===== src/rtl/cdb_arbiter_pkg.sv =====
// Shared widths and helpers for the CDB write-back arbiter.
package cdb_arbiter_pkg;

  localparam int unsigned ROB_INDEX_BIT = 5;   // ROB index width
  localparam int unsigned CDB_SRC_BIT   = 2;   // width of the winning-requester index
  localparam int unsigned CDB_REQ_MAX   = 4;   // largest supported requester count
  localparam int unsigned RESULT_W      = 32;  // broadcast result width
  localparam int unsigned FIFO_CNT_W    = 2;   // per-requester occupancy 0..2

  // Wrap an index that may exceed n-1 by less than n back into 0..n-1.
  function automatic logic [CDB_SRC_BIT-1:0] rr_wrap(input int unsigned idx,
                                                     input int unsigned n);
    int unsigned r;
    r = (idx >= n) ? (idx - n) : idx;
    return CDB_SRC_BIT'(r);
  endfunction

endpackage


===== src/rtl/cdb_req_fifo.sv =====
// Two-entry result buffer owned by one CDB requester.
//   clk_in, rst_n_in : clock, async active-low reset
//   push, pop, clear : write tail / drop head / empty the buffer (clear wins)
//   push_data        : entry written on push
//   head_c           : oldest entry (combinational from storage)
//   count            : registered occupancy 0..2
module cdb_req_fifo
  import cdb_arbiter_pkg::*;
#(
  parameter int unsigned DW = ROB_INDEX_BIT + RESULT_W
) (
  input  logic                  clk_in,
  input  logic                  rst_n_in,
  input  logic                  push,
  input  logic                  pop,
  input  logic                  clear,
  input  logic [DW-1:0]         push_data,
  output logic [DW-1:0]         head_c,
  output logic [FIFO_CNT_W-1:0] count
);

  logic [DW-1:0] mem [2];
  logic          wr_ptr;
  logic          rd_ptr;

  assign head_c = mem[rd_ptr];

  // Storage, pointers and occupancy; the caller never pushes when full or pops when empty.
  always_ff @(posedge clk_in or negedge rst_n_in) begin
    if (!rst_n_in) begin
      mem[0] <= '0;
      mem[1] <= '0;
      wr_ptr <= 1'b0;
      rd_ptr <= 1'b0;
      count  <= '0;
    end else if (clear) begin
      wr_ptr <= 1'b0;
      rd_ptr <= 1'b0;
      count  <= '0;
    end else begin
      if (push) begin
        mem[wr_ptr] <= push_data;
        wr_ptr      <= ~wr_ptr;
      end
      if (pop) begin
        rd_ptr <= ~rd_ptr;
      end
      count <= count + FIFO_CNT_W'(push) - FIFO_CNT_W'(pop);
    end
  end

endmodule


===== src/rtl/cdb_arbiter.sv =====
// Round-robin arbiter sharing the CDB write-back bus between N_REQ producers.
//   clk_in, rst_n_in  : clock, async active-low reset
//   rdy_in            : global stall (low freezes all state)
//   clear_in          : misprediction flush, empties buffers and resets rr_ptr
//   req_valid_in/req_rob_id_in/req_result_in/req_ready_out : per-requester push handshake
//   cdb_valid_out/cdb_rob_id_out/cdb_result_out/cdb_src_out : registered broadcast
//   pending_out       : per-buffer occupancy, 2 bits each
module cdb_arbiter
  import cdb_arbiter_pkg::*;
#(
  parameter int unsigned N_REQ = 3,
  parameter int unsigned ROB_W = ROB_INDEX_BIT
) (
  input  logic                         clk_in,
  input  logic                         rst_n_in,
  input  logic                         rdy_in,
  input  logic                         clear_in,
  input  logic [N_REQ-1:0]             req_valid_in,
  input  logic [N_REQ*ROB_W-1:0]       req_rob_id_in,
  input  logic [N_REQ*RESULT_W-1:0]    req_result_in,
  output logic [N_REQ-1:0]             req_ready_out,
  output logic                         cdb_valid_out,
  output logic [ROB_W-1:0]             cdb_rob_id_out,
  output logic [RESULT_W-1:0]          cdb_result_out,
  output logic [CDB_SRC_BIT-1:0]       cdb_src_out,
  output logic [N_REQ*FIFO_CNT_W-1:0]  pending_out
);

  localparam int unsigned ENT_W = ROB_W + RESULT_W;

  logic                   active_c;
  logic [N_REQ-1:0]       push_c;
  logic [N_REQ-1:0]       pop_c;
  logic [N_REQ-1:0]       nonempty_c;
  logic [FIFO_CNT_W-1:0]  count [N_REQ];
  logic [ENT_W-1:0]       head_c [N_REQ];
  logic                   found_c;
  logic [CDB_SRC_BIT-1:0] winner_c;
  logic [ENT_W-1:0]       win_data_c;
  logic [CDB_SRC_BIT-1:0] rr_ptr;

  assign active_c = rdy_in && !clear_in;

  // Per-requester buffer; ready depends on registered count only, so a same-cycle pop never frees a slot.
  for (genvar gi = 0; gi < N_REQ; gi++) begin : g_req
    assign req_ready_out[gi] = active_c && (count[gi] != FIFO_CNT_W'(2));
    assign push_c[gi]        = req_valid_in[gi] && req_ready_out[gi];
    assign pop_c[gi]         = active_c && found_c && (winner_c == CDB_SRC_BIT'(gi));
    assign nonempty_c[gi]    = (count[gi] != '0);
    assign pending_out[gi*FIFO_CNT_W +: FIFO_CNT_W] = count[gi];

    cdb_req_fifo #(.DW(ENT_W)) u_fifo (
      .clk_in    (clk_in),
      .rst_n_in  (rst_n_in),
      .push      (push_c[gi]),
      .pop       (pop_c[gi]),
      .clear     (clear_in),
      .push_data ({req_rob_id_in[gi*ROB_W +: ROB_W], req_result_in[gi*RESULT_W +: RESULT_W]}),
      .head_c    (head_c[gi]),
      .count     (count[gi])
    );
  end

  // First non-empty buffer at or after rr_ptr, wrapping; entries pushed this edge are not yet visible.
  always_comb begin
    found_c    = 1'b0;
    winner_c   = '0;
    win_data_c = '0;
    for (int unsigned k = 0; k < N_REQ; k++) begin
      for (int unsigned i = 0; i < N_REQ; i++) begin
        if (!found_c && nonempty_c[i] &&
            (rr_wrap(32'(rr_ptr) + k, N_REQ) == CDB_SRC_BIT'(i))) begin
          found_c    = 1'b1;
          winner_c   = CDB_SRC_BIT'(i);
          win_data_c = head_c[i];
        end
      end
    end
  end

  // Broadcast registers and round-robin pointer; data holds when nothing wins.
  always_ff @(posedge clk_in or negedge rst_n_in) begin
    if (!rst_n_in) begin
      cdb_valid_out  <= 1'b0;
      cdb_rob_id_out <= '0;
      cdb_result_out <= '0;
      cdb_src_out    <= '0;
      rr_ptr         <= '0;
    end else if (clear_in) begin
      cdb_valid_out <= 1'b0;
      rr_ptr        <= '0;
    end else if (rdy_in) begin
      cdb_valid_out <= found_c;
      if (found_c) begin
        cdb_rob_id_out <= win_data_c[ENT_W-1 -: ROB_W];
        cdb_result_out <= win_data_c[RESULT_W-1:0];
        cdb_src_out    <= winner_c;
        rr_ptr         <= rr_wrap(32'(winner_c) + 32'd1, N_REQ);
      end
    end
  end

endmodule


===== config.mk =====
export PLATFORM = asap7
export DESIGN_NAME = cdb_arbiter
export DESIGN_NICKNAME = d
export VERILOG_FILES = /design/src/rtl/cdb_arbiter_pkg.sv /design/src/rtl/cdb_req_fifo.sv /design/src/rtl/cdb_arbiter.sv
export SDC_FILE = /design/constraint.sdc
export NUM_CORES = 1
export LEC_CHECK = 0
export BUFFER_PORTS_ARGS = -buffer_cell BUFx2_ASAP7_75t_R
export CORE_MARGIN = 1
export CORE_UTILIZATION = 57
export CORNER = TC
export CTS_CLUSTER_DIAMETER = 8
export DETAILED_ROUTE_END_ITERATION = 6
export PLACE_DENSITY_LB_ADDON = 0.25
export SYNTH_ARGS = -nofsm -noshare
export SYNTH_HDL_FRONTEND = slang
export SYNTH_SLANG_ARGS = --single-unit

===== constraint.sdc =====
# times in ps, capacitances in fF
create_clock -name clk_in -period 410 [get_ports clk_in]
set_input_delay 82 -clock clk_in [delete_from_list [all_inputs] [get_ports clk_in]]
set_output_delay 82 -clock clk_in [all_outputs]
set_load 1 [all_outputs]

[Word level (Yosys, flattened, before mapping)]
Cells that the tools add are included.
Word-level totals
  bits in registers: 276
  bits of input ports: 118
  output and inout port bits: 49
Cells by class
  add/subtract/negate cells: 13
  $lt $le $gt $ge: 13
  equality and inequality tests: 11
  mux-type cells: 68
  bitwise operators: 13
  reduce and logical (&&, ||, !) cells: 60
Operators by type and width (number)
  $mux W37: 21
  $bwmux W74: 3
  $demux W37 S1: 3
  $mux W2: 17
  $logic_and A1 B1 Y1: 31
  $mux W1: 24
  $reduce_bool A2 Y1: 11
  $ge A2 B2 Y1 const B: 7
  $not A1 Y2: 6
  $ge A3 B2 Y1 const B: 3
  $logic_not A1 Y1: 9
  $eq A2 B1 Y1 const B: 4
  $eq A2 B2 Y1 const B: 4
  $logic_not A2 Y1: 4
  $reduce_and A2 Y1: 4
  $sub A2 B2 Y2 const B: 4
  $not A1 Y1: 7
  $add A2 B1 Y2: 3
  $add A2 B1 Y3 const B: 2
  $lt A2 B1 Y1 const B: 3
  $ne A2 B2 Y1 const B: 3
  $sub A2 B1 Y2: 3
  $add A2 B2 Y3 const B: 1
  $reduce_and A3 Y1: 1

[Logic depth before layout (Yosys ltp)]
Gate-level depths: netlist of run 1.
  depth after elaboration: 43
  gate-level depth with buffers: 10
  gate-level depth less buffers: 6

[Modules after synthesis]
From an unflattened synthesis of run 1, not the netlist that was laid out.
Second synthesis, totals
  cells, all modules: 1451
  area total of the unflattened synthesis: 215.565 um2
By module, submodules not included
  cdb_req_fifo: times used 3, cells each 384, area each 57.941 um2, seq. area each 29.568 um2
  cdb_arbiter: times used 1, cells each 299, area each 41.743 um2, seq. area each 15.921 um2

[Worst setup path after synthesis of run 1]
No wires, ideal clock.
  path kind: input to register
  start: input clear_in
  end: register g_req[1].u_fifo.mem[10] (netlist name)
  library setup time: 19.2 ps
  arrival: 303.7 ps
  path slack: 87.2 ps
  stages: 9
  buffers on the path: 5
  path through: BUFx3 INVx2 BUFx3 OA211x2 BUFx3 AND3x1 BUFx3 BUFx2 AO21x1
On the way
  cells in the longest elaborated chain, start to end: 5
  elaborated cells on any way between the ends: 6
  classes of those cells: bitwise: 1; reduce/logical: 5
RTL lines
  from (decl): RTL line cdb_arbiter.sv:17  | input logic clear_in,
  $logic_not A1 Y1: RTL line cdb_arbiter.sv:42  | assign active_c = rdy_in && !clear_in;
  $logic_and A1 B1 Y1: RTL line cdb_arbiter.sv:42
  $logic_and A1 B1 Y1: RTL line cdb_arbiter.sv:46  | assign req_ready_out[gi] = active_c && (count[gi] != FIFO_CNT_W'(2));
  net req_ready_out[1]: RTL line cdb_arbiter.sv:21  | output logic [N_REQ-1:0] req_ready_out,
  $logic_and A1 B1 Y1: RTL line cdb_arbiter.sv:47  | assign push_c[gi] = req_valid_in[gi] && req_ready_out[gi];
  $reduce_and A2 Y1 (no line)
  to (signal, indexed assignment): RTL line cdb_req_fifo.sv:42  | mem[wr_ptr] <= push_data;
  to (decl): RTL line cdb_req_fifo.sv:22  | logic [DW-1:0] mem [2];
The timed path passes the listed nets, and every way through them passes these cells.
A chain may end at the register's enable or synchronous reset.

[Worst setup path after layout of run 1]
  start: register g_req[2].u_fifo.count[0]
  end: register cdb_result_out[19]
On the way
  cells in the longest elaborated chain, start to end: 29
  elaborated cells on any way between the ends: 36
  classes of those cells: mux: 14; reduce/logical: 22
RTL lines
  from (decl): RTL line cdb_req_fifo.sv:19  | output logic [FIFO_CNT_W-1:0] count
  from (signal assigned): RTL line cdb_req_fifo.sv:48  | count <= count + FIFO_CNT_W'(push) - FIFO_CNT_W'(pop);
  $reduce_bool A2 Y1 (*): RTL line cdb_arbiter.sv:49  | assign nonempty_c[gi] = (count[gi] != '0);
  $logic_and A1 B1 Y1 (2 in series): RTL line cdb_arbiter.sv:71  | if (!found_c && nonempty_c[i] &&
  $mux W1: RTL line cdb_arbiter.sv:71
  $logic_not A1 Y1: RTL line cdb_arbiter.sv:71
  $logic_and A1 B1 Y1 (2 in series): RTL line cdb_arbiter.sv:71
  $mux W1: RTL line cdb_arbiter.sv:71
  $logic_not A1 Y1: RTL line cdb_arbiter.sv:71
  $logic_and A1 B1 Y1 (2 in series): RTL line cdb_arbiter.sv:71
  [8 not listed]
  $mux W1: RTL line cdb_arbiter.sv:71
  $logic_not A1 Y1: RTL line cdb_arbiter.sv:71
  $logic_and A1 B1 Y1 (2 in series): RTL line cdb_arbiter.sv:71
  $mux W1: RTL line cdb_arbiter.sv:71
  $logic_not A1 Y1: RTL line cdb_arbiter.sv:71
  $logic_and A1 B1 Y1 (2 in series): RTL line cdb_arbiter.sv:71
  $mux W1: RTL line cdb_arbiter.sv:71
  $reduce_and A3 Y1 (no line)
  to (signal assigned): RTL line cdb_arbiter.sv:96  | cdb_result_out <= win_data_c[RESULT_W-1:0];
  to (decl): RTL line cdb_arbiter.sv:24  | output logic [RESULT_W-1:0] cdb_result_out,
Every way passes the cells marked *; elsewhere a longest branch is shown, timed or not.

==> flow_summary.toml, run 1 <==
[run_status]
outcome = "completed"

[clock_network]
cts_tree = "built"
cts_root_buffer = "BUFx4"
cts_inserted_buffers = 35
clkSinkCount = 276
h-tree-depth = 2
cts_setup_buffers = 0
clock_latency_ps = 95
cts_buffer_depth = 3
clk_pin_slew_worst_paths_ps = 15

[sta]
final_max_slew_viol_count = 0
period_minus_slack_ps = 377
setup_viol = 0
rsz0062_at_grt = "no"
fin_tns_setup_ps = 0
finalHoldViolations = 0
skew_ps = 7.31
fmax_mhz = 2650
relSlewSlack_pct = 27.4
tightest_slew_ps = 232
period_share_pct = 91.9

[routing]
wl_mm = 4.19
final_antenna_net_count = 0
route.m3.wl_mm = 1.88
vias = 13881
drc = 0
wl_per_cell_um = 2.16
wl_m4_um = 606
wl_m2_mm = 1.54
topRoutingLayerUsed = "M5"
viasPerCell = 7.15
initialDrtViolationCount = 550
firstDrtPassIters = 4

[global_route]
track_usage_pct = 11.7
grt_start_max_net_pins = 84
grt_pass1_wl_mm = 6.47
globalRouteOverflowTotal = 0
first_global_vias = 12221

[die]
ioPinCount = 167
dieArea_um2 = 427
dieHeight_um = 20.7
row_count = 68
coreArea_um2 = 342
start_util_pct = 58.0
fp.dieW_um = 20.7

[placed_design]
dp_hpwl_mm = 2.90
gp_congestion = 0.584
portBuffers = 166

[cells_and_area]
synthToLayoutAreaGrowth_pct = 16.8
drive_gt1_share_pct = 25.0
fillCellCount = 1843
layout.nets = 1901
postLayoutCoreUtil_pct = 67.8
antenna_cells = 0

[yosys]
ys_ff_latch = 276
ys_seq_area_share_pct = 52.7
yosys_warnings = 1
avgSynthCellArea_um2 = 0.144
synth_cells = 1374
synth_area_um2 = 198
synthDistinctLibCells = 32

[pwr]
leakage_nw = 154
vdd_ir_drop_max_mv = 3.24
power_density_nw_per_um2 = 12800

[min_path]
hold_path_class = "primary input to asynchronous set/reset pin"

[setup_path]
critPathMaxFanout = 37
critPathRequiredTime_ps = 494
startpoint_type = "flop"
crit_type = "flop to flop"
worstPathArrival_ps = 461
critPathCaptureType = "flop"

[job]
maxCapViolations = 0
-- placed cells by master, fill, tap and decap left out --
| master | netlist | final |
|---|---|---|
| AND3x2 | 1 | 1 |
| AOI211x1 | 1 | 1 |
| OR3x1 | 8 | 8 |
| BUFx4 | 0 | 5 |
| NAND3x1 | 2 | 2 |
| AOI21x1 | 2 | 2 |
| NOR2x1 | 210 | 210 |
| NAND2x2 | 1 | 1 |
| BUFx6f | 4 | 10 |
| OR2x2 | 2 | 2 |
| XOR2x2 | 1 | 1 |
| AO32x1 | 2 | 2 |
| AND3x1 | 20 | 20 |
| INVx3 | 0 | 1 |
| OA211x2 | 103 | 103 |
| OA21x2 | 32 | 32 |
| AO31x2 | 1 | 1 |
| BUFx2 | 61 | 172 |
| AND4x1 | 3 | 3 |
| TIEHIx1 | 1 | 276 |
| NAND2x1 | 110 | 110 |
| AND4x2 | 1 | 1 |
| BUFx8 | 0 | 41 |
| OAI21x1 | 4 | 4 |
| INVx2 | 2 | 2 |
| BUFx10 | 0 | 11 |
| BUFx3 | 30 | 12 |
| XNOR2x2 | 9 | 9 |
| OR4x1 | 39 | 39 |
| AO21x1 | 236 | 236 |
| AND2x4 | 1 | 1 |
| INVx1 | 163 | 163 |
| DFFASRHQNx1 | 276 | 276 |
| NOR3x1 | 1 | 1 |
| AND2x2 | 46 | 46 |
-- worst max-delay path, stage by stage, from the launching register on --
cell and delay [ps]:
DFFASRHQNx1 91, AND2x4 38, OR3x1 30, AO32x1 31
BUFx3 41, OA211x2 64, OR4x1 39, OA21x2 18
-- where the power goes --
part	internal, W	switching (W)	leakage (nW)
logic	0.000500	0.000450	93.7
registers	0.00111	0.000191	47.7
clock network	0.000435	0.000280	12.8
-- path summary, 6_finish.rpt --
check                                         start  cells after the start  slack, ps                 endpoint
setup / recovery           g_req[2].u_fifo.count[0]                      7         33       cdb_result_out[19]
hold / removal                             rst_n_in                      2          6  g_req[2].u_fifo.mem[50]
setup reg to reg           g_req[2].u_fifo.count[0]                      7         33       cdb_result_out[19]
hold reg to reg             g_req[2].u_fifo.mem[13]                      2         70  g_req[2].u_fifo.mem[13]
max in group asynchronous                  rst_n_in                      3        218  g_req[1].u_fifo.mem[57]
min in group clk_in               req_result_in[22]                      2          9  g_req[0].u_fifo.mem[59]
-- registers in the layout, indices dropped and copies added (netlist names) --
| name | count |
|---|---|
| g_req.u_fifo.rd_ptr | 3 |
| g_req.u_fifo.mem | 222 |
| cdb_src_out | 2 |
| rr_ptr | 2 |
| cdb_rob_id_out | 5 |
| g_req.u_fifo.wr_ptr | 3 |
| cdb_valid_out | 1 |
| g_req.u_fifo.count | 6 |
| cdb_result_out | 32 |
-- stage by stage --
stage | worst slack (ps) | cell area (µm²) | total power (W) | std cells | hold slack [ps]
after floorplan | 87.2 | 211 | 0.00205 | 1649 | 60.8
after global placement | 44.9 | 222 | 0.00224 | 1881 | 67.8
after detailed placement | 40.0 | 222 | 0.00225 | 1881 | 69.5
after CTS | 45.4 | 232 | 0.00296 | 1941 | 5.82
after global routing | 29.3 | 232 | 0.00306 | 1941 | 1.64
final | 33.2 | 232 | 0.00296 | 1941 | 5.51
-- routing by layer --
layer,up-vias,global-route usage [%]
M1,5030,-
M6,0,0
M7,-,0
M3,1135,21.1
M4,152,3.01
M5,0,3.05
M2,7564,31.1
-- cell families after synthesis --
group,after synthesis,share of synthesized area (%)
AOI/OAI and AO/OA,381,18.8
other,1,0.0220
xor gates and xnor gates,10,0.808
buffers and inverters,261,7.57
DFF,276,52.7
and+or+nand+nor,445,20.1
-- cell type report --
cell class / count / area, µm² / area share (%)
Tie cell: 276 / 12.1 / 5.21
Inverter: 165 / 7.25 / 3.13
Sequential cell: 276 / 105 / 45.1
Timing Repair Buffer: 193 / 15.6 / 6.73
Multi-Input combinational cell: 836 / 78.8 / 34.0
Clock buffer: 58 / 9.37 / 4.05
Tap cell: 136 / 3.97 / 1.71
Clock inverter: 1 / 0.0729 / 0.0315
-- synthesized netlist by cell type --
| library cell | n | area share (%) |
|---|---|---|
| AOI211x1 | 1 | 0.088 |
| NOR3x1 | 1 | 0.081 |
| INVx2 | 2 | 0.059 |
| OR3x1 | 8 | 0.35 |
| INVx1 | 163 | 3.6 |
| NAND2x2 | 1 | 0.073 |
| NAND2x1 | 110 | 4.8 |
| OR4x1 | 39 | 2.0 |
| BUFx6f | 4 | 0.29 |
| DFFASRHQNx1 | 276 | 53 |
| BUFx3 | 30 | 1.3 |
| AND3x1 | 20 | 0.88 |
| OAI21x1 | 4 | 0.24 |
| OA211x2 | 103 | 6.1 |
| AO32x1 | 2 | 0.12 |
| AND2x4 | 1 | 0.073 |
| BUFx4f | 1 | 0.059 |
| TIEHIx1 | 1 | 0.022 |
| AND4x1 | 3 | 0.15 |
| OR2x2 | 2 | 0.088 |
| AO31x2 | 1 | 0.12 |
| AND3x2 | 1 | 0.051 |
| XOR2x2 | 1 | 0.081 |
| OA21x2 | 32 | 1.6 |
| BUFx2 | 61 | 2.2 |
| XNOR2x2 | 9 | 0.73 |
| NAND3x1 | 2 | 0.16 |
| AND2x2 | 46 | 2.0 |
| AO21x1 | 236 | 10 |
| NOR2x1 | 210 | 9.3 |
| AOI21x1 | 2 | 0.12 |
| AND4x2 | 1 | 0.059 |
-- repair_timing --
action	CTS	global route
gates resized for setup	0	0
hold buffers	1	0
hold endpoints to repair	4	0
Note: power is estimated with default switching activity, not from simulation.
==> inputs of run 2 (changes only) <==
- CORE_UTILIZATION: 57 -> 59
==> run 2 against run 1 <==
  * Clock skew fell by 0.68 ps
  * Sequential share of layout area grew 0.13 points
  * Cell count grew 0.10%
  * Largest cell class unchanged
  * Largest power group unchanged
==> flow_summary.toml, run 2 (synthesis results as in run 1) <==
[run_status]
outcome = "completed"

[cells_and_area]
postLayoutCoreUtil_pct = 69.8
regMostFlops = "g_req.u_fifo.mem"
drive_gt1_share_pct = 25.2
reg_top3 = "g_req.u_fifo.mem: 222 flops, cdb_result_out: 32 flops, g_req.u_fifo.count: 6 flops"
layout.nets = 1907
stdcell_area_um2 = 231
final_cells = 1943
final_cell_mix = "276 x DFFASRHQNx1, 276 x TIEHIx1, 236 x AO21x1, 210 x NOR2x1, 183 x BUFx2"
largest_reg_flops = 222
synthToLayoutAreaGrowth_pct = 16.4
antenna_cells = 0

[die]
fp.dieW_um = 20.3
coreArea_um2 = 331
ioPinCount = 167
row_count = 67
dieHeight_um = 20.3
dieArea_um2 = 414
start_util_pct = 59.9

[placed_design]
dp_hpwl_mm = 2.90
placedCellCount = 1883
gp_congestion = 0.598
place_area_um2 = 222
portBuffers = 166

[sta]
relSlewSlack_pct = 43.2
rsz0062_at_grt = "no"
tightest_slew_ps = 182
period_share_pct = 89.8
period_minus_slack_ps = 368
fmax_mhz = 2720
fin_tns_setup_ps = 0
setup_viol = 0
final_max_slew_viol_count = 0
skew_ps = 6.63
finalHoldViolations = 0

[clock_network]
cts_setup_buffers = 0
cts_root_buffer = "BUFx4"
clkSinkCount = 276
cts_inserted_buffers = 35
cts_tree = "built"
h-tree-depth = 2
clock_latency_ps = 94
cts_buffer_depth = 3
clk_pin_slew_worst_paths_ps = 15

[pwr]
leakage_nw = 153
power.internal_w = 0.00196
combPwrFrac_pct = 33.2
switchingPower_w = 0.000915
pwr-share-seq_pct = 45.1
vdd_ir_drop_max_mv = 3.28
power_density_nw_per_um2 = 12500
p_clk_share_pct = 21.6
swShare_pct = 31.8
power_w = 0.00288

[global_route]
globalRouteOverflowTotal = 0
grt_start_max_net_pins = 133
track_usage_pct = 12.1
grt_pass1_wl_mm = 6.44
first_global_vias = 12458

[routing]
wl_per_cell_um = 2.14
final_antenna_net_count = 0
wl_mm = 4.15
route.m3.wl_mm = 1.85
viasPerCell = 7.12
drc = 0
wl_m2_mm = 1.50
firstDrtPassIters = 4
wl_m4_um = 626
vias = 13828
initialDrtViolationCount = 472

[setup_path]
worstPathArrival_ps = 452
startpoint_type = "flop"
crit_type = "flop to flop"
reg2reg_from = "g_req[2].u_fifo.count[1]"
critPathCaptureType = "flop"
critPathTopFamily = "compound AO/OA/AOI/OAI gates"
critPathRequiredTime_ps = 494
r2r_end = "cdb_result_out[12]"
r2r_cells = 7
slowest_stage = "DFFASRHQNx1"
critPathBufInv = 1
slowest_delay_ps = 81
ff2ff_setup_slack_ps = 42
crit_chain = "AND2x4 -> OR3x1 -> AO32x1 -> BUFx6f -> OA211x2 -> OR4x1 -> OA21x2"
critPathMaxFanout = 27

[job]
maxCapViolations = 0

[min_path]
holdPathEnd = "g_req[0].u_fifo.mem[44]"
holdPathStages = 2
hp-start = "req_result_in[7]"
hold_path_class = "primary input to flop"
## run 2: changes by cell type in the layout (fill, tap and decap cells not counted), sizes merged
cell	delta
BUF	+5
INV	-1
## run 2: through the flow
step                      hold WS [ps]  setup WS (ps)
final                             10.0           41.9
after floorplan                   60.8           87.2
after global placement            67.2           49.6
after CTS                         5.69           50.7
after detailed placement          69.6           42.4
after global routing              3.36           38.5
## run 2: layer usage
| layer | track usage, % | vias to the layer above | part of all wire (%) |
|---|---|---|---|
| M7 | 0 | - | 0 |
| M6 | 0 | 0 | 0 |
| M5 | 3.35 | 0 | 4.3 |
| M4 | 3.20 | 148 | 15 |
| M3 | 22.0 | 1134 | 44 |
| M2 | 32.0 | 7506 | 36 |
| M1 | - | 5040 | - |
## run 2: how the worst max path moves through the flow
stage                             startpoint                 endpoint  slack (ps)  depth (start not counted)
finish              g_req[2].u_fifo.count[1]       cdb_result_out[12]          42                          7
global route        g_req[2].u_fifo.count[1]       cdb_result_out[18]          38                          7
CTS                 g_req[2].u_fifo.count[1]       cdb_result_out[10]          51                          7
detailed placement                  clear_in   g_req[2].u_fifo.mem[6]          42                          6
global placement                    clear_in  g_req[2].u_fifo.mem[13]          50                          6
floorplan                           clear_in  g_req[1].u_fifo.mem[10]          87                          9
## run 2: cell type report
| class | count | area (µm²) |
|---|---|---|
| Tie cell | 276 | 12.1 |
| Fill cell | 1767 | 100 |
| Tap cell | 134 | 3.91 |
| Clock buffer | 57 | 7.90 |
| Timing Repair Buffer | 199 | 16.5 |
| Inverter | 165 | 7.25 |
| Multi-Input combinational cell | 836 | 78.8 |
| Sequential cell | 276 | 105 |
## run 2: what timing repair did
item,4_1_cts,5_1_grt
hold buffers,0,1
gates resized for setup,0,0
hold endpoints to repair,0,1
## run 2: power by group through the flow
stage,Clock (W),Sequential [W],Combinational [W]
after floorplan,0,0.00129,0.000764
after global placement,0,0.00131,0.000931
after detailed placement,0,0.00131,0.000945
after CTS,0.000624,0.00130,0.000950
after global routing,0.000652,0.00131,0.00100
final,0.000623,0.00130,0.000957
